File: src/rtl/gpo_pad_ctrl.sv
// rtl/gpo_pad_ctrl.sv - core-side controller for one general-purpose output pad
module gpo_pad_ctrl #(
    parameter int OFF_CYCLES    = 4,
    parameter int SETTLE_CYCLES = 8,
    parameter int CNT_W         = 8
) (
    input  logic       CLK_I,
    input  logic       RST_I,
    input  logic       DATA_I,
    input  logic       OE_REQ_I,
    input  logic       CFG_VALID_I,
    output logic       CFG_READY_O,
    input  logic [1:0] CFG_DS_I,
    input  logic       CFG_SR_I,
    input  logic       CFG_CO_I,
    input  logic       CFG_ODP_I,
    input  logic       CFG_ODN_I,
    input  logic       VBIAS_OK_I,
    input  logic       CLR_ERR_I,
    output logic       DO_O,
    output logic       OE_O,
    output logic [1:0] DS_O,
    output logic       SR_O,
    output logic       CO_O,
    output logic       ODP_O,
    output logic       ODN_O,
    output logic       BUSY_O,
    output logic       BIAS_ERR_O
);

    typedef enum logic [1:0] {
        RUN    = 2'd0,
        DRAIN  = 2'd1,
        APPLY  = 2'd2,
        SETTLE = 2'd3
    } state_t;

    localparam logic [CNT_W-1:0] CNT_ONE    = CNT_W'(1);
    localparam logic [CNT_W-1:0] OFF_LOAD    = CNT_W'(OFF_CYCLES - 1);
    localparam logic [CNT_W-1:0] SETTLE_LOAD = CNT_W'(SETTLE_CYCLES - 1);

    state_t           state_q, state_d;
    logic [CNT_W-1:0] cnt_q, cnt_d;
    logic             oe_d;
    logic             load_cfg;
    logic             apply_cfg;

    logic [1:0]       sh_ds;
    logic             sh_sr, sh_co, sh_odp, sh_odn;

    logic             vb_meta, vb_s;
    logic             bias_ok;
    logic             accept;
    logic             err_set;

    assign bias_ok     = (DS_O == 2'b00) | vb_s;
    assign CFG_READY_O = (state_q == RUN);
    assign BUSY_O      = (state_q != RUN);
    assign accept      = CFG_VALID_I & CFG_READY_O;
    assign err_set     = (state_q == RUN) & OE_REQ_I & ~bias_ok;

    always_comb begin
        state_d   = state_q;
        cnt_d     = cnt_q;
        oe_d      = 1'b0;
        load_cfg  = 1'b0;
        apply_cfg = 1'b0;
        case (state_q)
            RUN: begin
                if (accept) begin
                    load_cfg = 1'b1;
                    cnt_d    = OFF_LOAD;
                    state_d  = DRAIN;
                end else begin
                    oe_d = OE_REQ_I & bias_ok;
                end
            end
            DRAIN: begin
                // New config is registered on the edge into APPLY so it is
                // already on the pad for the whole APPLY cycle.
                if (cnt_q == '0) begin
                    apply_cfg = 1'b1;
                    state_d   = APPLY;
                end else begin
                    cnt_d = cnt_q - CNT_ONE;
                end
            end
            APPLY: begin
                cnt_d   = SETTLE_LOAD;
                state_d = SETTLE;
            end
            SETTLE: begin
                if (cnt_q == '0) begin
                    oe_d    = OE_REQ_I & bias_ok;
                    state_d = RUN;
                end else begin
                    cnt_d = cnt_q - CNT_ONE;
                end
            end
            default: state_d = RUN;
        endcase
    end

    always_ff @(posedge CLK_I) begin
        if (RST_I) begin
            state_q    <= RUN;
            cnt_q      <= '0;
            vb_meta    <= 1'b0;
            vb_s       <= 1'b0;
            sh_ds      <= 2'b00;
            sh_sr      <= 1'b0;
            sh_co      <= 1'b0;
            sh_odp     <= 1'b0;
            sh_odn     <= 1'b0;
            DO_O       <= 1'b0;
            OE_O       <= 1'b0;
            DS_O       <= 2'b00;
            SR_O       <= 1'b0;
            CO_O       <= 1'b0;
            ODP_O      <= 1'b0;
            ODN_O      <= 1'b0;
            BIAS_ERR_O <= 1'b0;
        end else begin
            state_q <= state_d;
            cnt_q   <= cnt_d;
            vb_meta <= VBIAS_OK_I;
            vb_s    <= vb_meta;
            DO_O    <= DATA_I;
            OE_O    <= oe_d;
            if (load_cfg) begin
                sh_ds  <= CFG_DS_I;
                sh_sr  <= CFG_SR_I;
                sh_co  <= CFG_CO_I;
                sh_odp <= CFG_ODP_I;
                sh_odn <= CFG_ODN_I;
            end
            if (apply_cfg) begin
                DS_O  <= sh_ds;
                SR_O  <= sh_sr;
                CO_O  <= sh_co;
                ODP_O <= sh_odp;
                ODN_O <= sh_odn;
            end
            // Set wins over a simultaneous clear.
            BIAS_ERR_O <= err_set | (BIAS_ERR_O & ~CLR_ERR_I);
        end
    end

endmodule

File: config.mk
export PLATFORM = asap7
export DESIGN_NAME = gpo_pad_ctrl
export DESIGN_NICKNAME = d
export VERILOG_FILES = /design/src/rtl/gpo_pad_ctrl.sv
export SDC_FILE = /design/constraint.sdc
export NUM_CORES = 1
export LEC_CHECK = 0
export ABC_AREA = 1
export BUFFER_PORTS_ARGS = -buffer_cell BUFx3_ASAP7_75t_R
export CORE_UTILIZATION = 40
export CORNER = BC
export CTS_BUF_LIST = BUFx4_ASAP7_75t_R BUFx8_ASAP7_75t_R
export CTS_CLUSTER_SIZE = 20
export DETAILED_ROUTE_END_ITERATION = 10
export RECOVER_POWER = 100
export SLEW_MARGIN = 20
export SYNTH_ARGS = -nofsm -noshare
export SYNTH_HDL_FRONTEND = slang
export SYNTH_SLANG_ARGS = --single-unit
File: constraint.sdc
# times in ps, capacitances in fF
create_clock -name CLK_I -period 362 [get_ports CLK_I]
set_input_delay 108.6 -clock CLK_I [delete_from_list [all_inputs] [get_ports CLK_I]]
set_output_delay 108.6 -clock CLK_I [all_outputs]
set_load 2 [all_outputs]
# After elaboration in Yosys (flattened, before gate mapping)
# Index checks and enable logic that the tools add are counted.
[op_classes]
reduce_logical = 7
add_sub_neg = 1
eq_ne = 7
mux = 14
n_bitwise = 9
[ops]
columns = ["cell", "count"]
rows = [
  ["$pmux 8 s3", 1],
  ["$mux 8", 2],
  ["$logic_not 8->1", 1],
  ["$pmux 2 s4", 1],
  ["$sub 8x1->8 const B", 1],
  ["$mux 1", 6],
  ["$mux 2", 3],
  ["$ne 2x2->1 const B", 3],
  ["$and 1x1->1", 5],
  ["$eq 2x2->1 const B", 2],
  ["$logic_not 2->1", 2],
  ["$reduce_and 3->1", 1],
  ["$eq 2x1->1 const B", 1],
  ["$ne 2x1->1 const B", 1],
  ["$not 1->1", 2],
  ["$or 1x1->1", 2],
  ["$pmux 1 s2", 1],
  ["$reduce_and 2->1", 1],
  ["$reduce_bool 2->1", 1],
  ["$reduce_or 2->1", 1],
]
[totals]
word_cells = 55
register_bits = 27

# Logic depth before layout (Yosys ltp)
# Gate-level depths: netlist of the first run.
[depth]
depth_word = 5
mapped_depth = 7

# Worst setup path before layout of the first run
# No wires, ideal clock.
[synth_timing]
path_type = "input port to flip-flop"
from = "input CFG_VALID_I"
to = "register cnt_q[5]"
setup_time_ps = 15.4
setup_slack_ps = 145.8
t_arrival_ps = 200.8
stages = 6
cell_sequence = "INVx1 -> AND3x1 -> INVx1 -> OAI21x1 -> OAI21x1 -> NOR2x1"
[synth_via]
elab_chain_len = 3
[synth_rtl]
columns = ["item", "line", "rtl"]
rows = [
  ["from (decl)", "11", "input logic CFG_VALID_I,"],
  ["$and 1x1->1", "59", "assign accept = CFG_VALID_I & CFG_READY_O;"],
  ["$ne 2x1->1 (no line)", "--", ""],
  ["$reduce_and 2->1 (no line)", "--", ""],
  ["to (signal assigned)", "125", "cnt_q <= cnt_d;"],
  ["to (decl)", "43", "logic [CNT_W-1:0] cnt_q, cnt_d;"],
]
# Every way passes these cells.
# A chain may end at the register's enable or synchronous reset.

# Final worst setup path of the first run
[layout_timing]
from = "register state_q[0]"
to = "output BUSY_O"
[layout_via]
elab_chain_len = 1
[layout_rtl]
columns = ["item", "line", "rtl"]
rows = [
  ["from (decl)", "42", "state_t state_q, state_d;"],
  ["from (signal assigned)", "124", "state_q <= state_d;"],
  ["$reduce_bool 2->1", "58", "assign BUSY_O = (state_q != RUN);"],
  ["to (decl)", "27", "output logic BUSY_O,"],
]
# Every way passes these cells.

==> reports/results.txt, run 1 <==
Starting Density: 42.2%
I/O pin count: 24
routability cong.: 0.513
Setup TNS Final: 0 ps
Root Driver: BUFx4
critical path launch point type: flip-flop
Fillers: 262
1st-pass router iterations: 2
Setup crit end kind: primary output
clk_skew: 2.34 ps
# clock sinks: 27
main combinational cell family by area after synthesis: compound AO/OA/AOI/OAI gates
Crit Path Category: reg -> out
Core ar.: 47.0 µm²
post-DR wirelength/cell: 1.48 µm
maximum buffer depth of the clock tree: 2
DRT iter0 DRCs: 9
Num CTS Buffers: 3
Hold Path Class: reg -> reg
Worst-Skew Late Latency: 41 ps
Post-Synthesis Cells: 159
Seq cells post-synth: 27
Logic pwr share: 39.4%
sw power: 132 µW
CTS H-Tree Depth: 1
die height: 9.04 µm
post-synthesis compound-gate area fraction: 26.5%
HPWL Detailed: 277 µm
share of cells above drive strength 1: 27.1%
RR Startpoint: state_q[0]$_SDFFE_PP0P_
R2R depth: 6
Distinct cells, synth: 19
NumNets Final: 195
Slew headroom: 70.3%
status: completed
critical-path cell list: AND2x2 -> INVx1 -> BUFx2
most common cell after layout, fill and taps aside: INVx1
GRT Residual Overflow: 0
Period minus WS final: 275 ps
Final Setup Violations: 0
Avg Cell Area, Syn: 0.125 µm²
hold_sp: vb_meta$_SDFF_PP0_
adder-cell share of the synthesized area: 0%
CP peak stage delay: 72 ps
routed vias: 1340
Sw Ratio: 38.9%
# diodes: 0
Total Wirelength: 343 µm
clk slew on worst S/H paths: 21 ps
RSZ-0062 raised after global routing: false
CTS hold repair buffers: 0
syn_nets: 172
Final Hold Vio Count: 0
reg-to-reg slack, setup: 135 ps
I/O Buffers: 23
vias per cell: 5.80
Slew Viols, Final: 0
IR Drop Worst-Case VDD: 3050 µV
largest net degree at the start of global routing: 16
Worst Setup EP: BUSY_O
DRC viols: 0
max-cap viol count: 0
sequential power share: 43.0%
post-synthesis xor/xnor area fraction: 0.808%
Syn. warnings: 1
worst slew pin tran: 95.1 ps
Slowest-stage cell, CP: DFFHQNx1
CTS tree: built
post-CTS setup buffer count: 0
commonest non-fill, non-tap cells in the layout: INVx1, DFFHQNx1, NAND2x1
vias in the first global route: 1330
post-synthesis simple-gate area fraction: 24.2%
DIE WIDTH: 9.04 µm
final design utilization: 49.1%
Critical Path AT: 167 ps
CP startpoint: state_q[0]$_SDFFE_PP0P_
fmax: 3630 MHz
post-CTS sizing: 0
required time worst endpoint: 253 ps
Mapped Area: 19.8 µm²
Area Overhead vs Synth: 16.5%
remaining antenna violation count: 0
CP Max Fanout: 11
Int Power: 207 µW
clock share of power: 17.6%
GRT Util Overall: 5.82%
PD cells: 14700 nW/µm²
Pleak: 0.0134 µW
reg2reg end: DS_O[0]$_SDFFE_PP0P_
Die ar.: 81.8 µm²
row cnt: 25
sequential share of the synthesized area: 39.7%
Final period util: 76.0%
first-pass GRT wire length: 590 µm
[registers in the layout (all words and copies together) (netlist names), 2 cells and up]
signal,flops
sh_ds,2
state_q,2
DS_O,2
cnt_q,8
[per-stage QoR]
step	cells	hold slack [ps]	worst slack [ps]	total power (µW)	cell area (µm²)
5_1_grt	231	36.3	80.3	350	23.1
6_report	231	34.8	86.8	339	23.1
2_1_floorplan	159	32.8	146	267	19.8
4_1_cts	231	34.8	86.4	344	23.4
3_5_place_dp	227	33.4	118	287	23.0
3_3_place_gp	227	35.4	119	285	23.0
[synth_stat cells]
| cell | n | area share (%) |
|---|---|---|
| NAND2x1 | 17 | 7.5 |
| NOR2x1 | 12 | 5.3 |
| AOI21x1 | 15 | 8.8 |
| INVx1 | 30 | 6.6 |
| AND4x2 | 1 | 0.59 |
| XOR2x2 | 1 | 0.81 |
| DFFHQNx1 | 27 | 40 |
| AO21x1 | 1 | 0.44 |
| AND2x2 | 4 | 1.8 |
| OR4x1 | 7 | 3.6 |
| OAI21x1 | 15 | 8.8 |
| NOR2x2 | 2 | 1.5 |
| OA211x2 | 6 | 3.5 |
| OA21x2 | 6 | 3.1 |
| NOR3x1 | 1 | 0.81 |
| NAND2x2 | 2 | 1.5 |
| AOI211x1 | 2 | 1.8 |
| BUFx2 | 6 | 2.2 |
| AND3x1 | 4 | 1.8 |
[power by group through the flow]
stage               combinational [µW]  clock (µW)  sequential, µW
floorplan                          120           0             146
global placement                   135           0             151
detailed placement                 136           0             151
CTS                                136        61.0             146
global route                       140        63.5             146
finish                             133        59.7             145
[routing by layer]
layer | up-vias | track usage, % | share of wire, % | wire length, µm
M7 | - | 0 | 0 | 0
M6 | 0 | 0 | 0 | 0
M5 | 0 | 1.64 | 3.2 | 11
M4 | 15 | 2.19 | 6.4 | 22
M3 | 47 | 12.1 | 50 | 173
M2 | 720 | 12.2 | 40 | 137
M1 | 558 | - | - | -
[cell families after synthesis]
| group | Yosys count |
|---|---|
| DFF | 27 |
| xor gates and xnor gates | 1 |
| AOI/OAI and AO/OA | 45 |
| buffers and inverters | 36 |
| and+or+nand+nor | 50 |
[how the worst min path moves through the flow]
stage,end,slack (ps),depth (start not counted)
3_5_place_dp,vb_s$_SDFF_PP0_,33,1
4_1_cts,vb_s$_SDFF_PP0_,35,1
6_report,vb_s$_SDFF_PP0_,35,1
3_3_place_gp,vb_s$_SDFF_PP0_,35,1
5_1_grt,vb_s$_SDFF_PP0_,36,1
2_1_floorplan,vb_s$_SDFF_PP0_,33,1
[worst max-delay path: cells and delay by family (launching register included)]
family | cells | cell delay, ps
flip-flops | 1 | 72
buffers and inverters | 2 | 22
AND/OR/NAND/NOR | 1 | 30
[layout make-up]
class                           instances  area (µm²)  area share [%]
Tap cell                               50        1.46            6.31
Timing Repair Buffer                   24        1.90            8.20
Sequential cell                        27        7.87            34.1
Multi-Input combinational cell         96        10.2            44.0
Inverter                               30        1.31            5.68
Clock buffer                            4       0.408            1.77
No activity file was read; power rests on OpenSTA's default activity.
==> run 2: changes to the inputs <==
==> constraint.sdc (replaced) <==
# times in ps, capacitances in fF
create_clock -name CLK_I -period 260 [get_ports CLK_I]
set_input_delay 78 -clock CLK_I [delete_from_list [all_inputs] [get_ports CLK_I]]
set_output_delay 78 -clock CLK_I [all_outputs]
set_load 2 [all_outputs]
==> run 2 against run 1 <==
Net effect: die area unchanged; cell area about the same; non-clock buffer count rose by 1; register-to-register slack got worse by 84 ps; via count down 2.0%; utilization is essentially flat; combinational power increased by 41%; clock-buffer cell count down 1; cell count increased by 0.43%; first-iteration DRC count rose by 44%; power is 37% higher.
==> reports/results.txt, run 2 (synthesized netlist as in run 1, its figures left out) <==
status: completed
CP startpoint: state_q[1]$_SDFFE_PP0P_
sw power: 184 µW (+40%)
die height: 9.04 µm (unchanged)
share of cells above drive strength 1: 26.9% (-0.15 points)
vias per cell: 5.66 (-2.4%)
Worst Setup EP: BUSY_O
worst slew pin tran: 95.5 ps (+0.392 ps)
post-DR wirelength/cell: 1.44 µm (-2.8%)
Period minus WS final: 220 ps
critical path launch point type: flip-flop
Setup TNS Final: 0 ps (unchanged)
GRT Util Overall: 5.59% (-0.22 points)
Slew Viols, Final: 0 (unchanged)
DIE WIDTH: 9.04 µm (unchanged)
Int Power: 281 µW (+36%)
Starting Density: 42.2% (unchanged)
DRT iter0 DRCs: 13 (+4)
Core ar.: 47.0 µm² (unchanged)
max-cap viol count: 0 (unchanged)
I/O pin count: 24 (unchanged)
NumNets Final: 196 (+0.51%)
CTS hold repair buffers: 0 (unchanged)
Root Driver: BUFx4
maximum buffer depth of the clock tree: 2 (unchanged)
most common cell after layout, fill and taps aside: INVx1
Hold Path Class: reg -> reg
critical-path cell list: AND2x2 -> INVx1 -> BUFx2
required time worst endpoint: 182 ps (-71 ps)
Critical Path AT: 142 ps (-24 ps)
clk slew on worst S/H paths: 21 ps (about the same)
Placement Cell Area: 23.1 µm² (+0.38%)
RSZ-0062 raised after global routing: false
post-route cell area: 23.1 µm² (about the same)
largest net degree at the start of global routing: 16 (unchanged)
reg-to-reg slack, setup: 50 ps (-84 ps)
remaining antenna violation count: 0 (unchanged)
PD cells: 20100 nW/µm² (+37%)
Fillers: 246 (-6.1%)
CTS H-Tree Depth: 1 (unchanged)
FF+latch area: 7.87 µm² (unchanged)
reg2reg end: ODN_O$_SDFFE_PP0P_
Final Hold Vio Count: 0 (unchanged)
Biggest register: cnt_q
Final period util: 84.7%
DRC viols: 0 (unchanged)
Area Overhead vs Synth: 16.5% (about the same)
Crit Path Category: reg -> out
RR Startpoint: cnt_q[0]$_SDFFE_PP0P_
post-CTS sizing: 0 (unchanged)
sequential power share: 42.9% (about the same)
first-pass GRT wire length: 564 µm (-4.4%)
Logic pwr share: 40.4% (+1.0 points)
routed vias: 1313 (-2.0%)
fmax: 4540 MHz
Final Power: 464 µW (+37%)
Worst-Skew Late Latency: 41 ps (about the same)
CP peak stage delay: 52 ps (-20 ps)
Total Wirelength: 335 µm (-2.3%)
row cnt: 25 (unchanged)
IR Drop Worst-Case VDD: 4200 µV (+38%)
GRT Residual Overflow: 0 (unchanged)
Sw Ratio: 39.5% (+0.67 points)
Setup crit end kind: primary output
post-CTS setup buffer count: 0 (unchanged)
routability cong.: 0.505 (-1.4%)
# clock sinks: 27 (unchanged)
Pleak: 0.0134 µW (about the same)
1st-pass router iterations: 2 (unchanged)
CTS tree: built
Min Hold Slack: 35.8 ps (+0.936 ps)
HPWL Detailed: 264 µm (-4.5%)
Die ar.: 81.8 µm² (unchanged)
CP Max Fanout: 6 (-5)
Slowest-stage cell, CP: DFFHQNx1
clock share of power: 16.7% (-0.9 points)
R2R depth: 6 (unchanged)
hold_sp: vb_meta$_SDFF_PP0_
area occupied by multi-input gates: 10.1 µm² (-0.57%)
Final Setup Violations: 0 (unchanged)
Largest register FFs: 8 (unchanged)
vias in the first global route: 1287 (-3.2%)
I/O Buffers: 23 (unchanged)
Num CTS Buffers: 3 (unchanged)
commonest non-fill, non-tap cells in the layout: INVx1, DFFHQNx1, NAND2x1
# diodes: 0 (unchanged)
clk_skew: 1.76 ps (-0.588 ps)
Slew headroom: 70.2% (-0.12 points)
==> run 2: cell types whose count changed in the layout (fill, tap and decap cells not counted), sizes merged <==
cell	change
INV	+1
==> run 2: worst min-delay path by stage <==
| stage | end | slack (ps) | cells after the start |
|---|---|---|---|
| floorplan | vb_s$_SDFF_PP0_ | 33 | 1 |
| global placement | vb_s$_SDFF_PP0_ | 35 | 1 |
| detailed placement | vb_s$_SDFF_PP0_ | 35 | 1 |
| CTS | vb_s$_SDFF_PP0_ | 35 | 1 |
| global route | vb_s$_SDFF_PP0_ | 37 | 1 |
| finish | vb_s$_SDFF_PP0_ | 36 | 1 |
==> run 2: per-stage QoR <==
| step | util (%) | setup WS (ps) | std cells |
|---|---|---|---|
| 2_1_floorplan | - | 74.4 | 159 |
| 3_3_place_gp | 49.0 | 49.5 | 228 |
| 3_5_place_dp | 49.0 | 47.6 | 228 |
| 4_1_cts | 49.8 | 39.4 | 232 |
| 5_1_grt | 49.2 | 34.6 | 232 |
| 6_report | 49.2 | 39.7 | 232 |
==> run 2: power groups by stage <==
stage	logic, µW	clock network (µW)	registers (µW)
finish	188	77.8	199
global route	197	83.3	201
CTS	194	79.6	200
detailed placement	194	0	207
global placement	192	0	207
floorplan	168	0	203
==> run 2: worst max-delay path, delay by kind of cell (launching register included) <==
kind / cells / cell delay, ps
buffers and inverters: 2 / 22
and+or+nand+nor: 1 / 27
DFF: 1 / 52
==> run 2: area by class of cell <==
class                   count  area share, %
clock buffers               3           1.32
clock inverters             1          0.252
inverters                  30           5.67
multi-input cells          96           43.7
flip-flops and latches     27           34.0
well taps                  50           6.31
repair buffers             25           8.70
==> run 2: layer usage <==
layer / wire length, µm / vias up / share of wire, % / track usage, %
M2: 137 / 680 / 41 / 12.2
M5: 10 / 0 / 3.0 / 2.24
M4: 26 / 16 / 7.8 / 2.24
M6: 0 / 0 / 0 / 0
M1: - / 560 / - / -
M3: 160 / 57 / 48 / 10.7
M7: 0 / - / 0 / 0
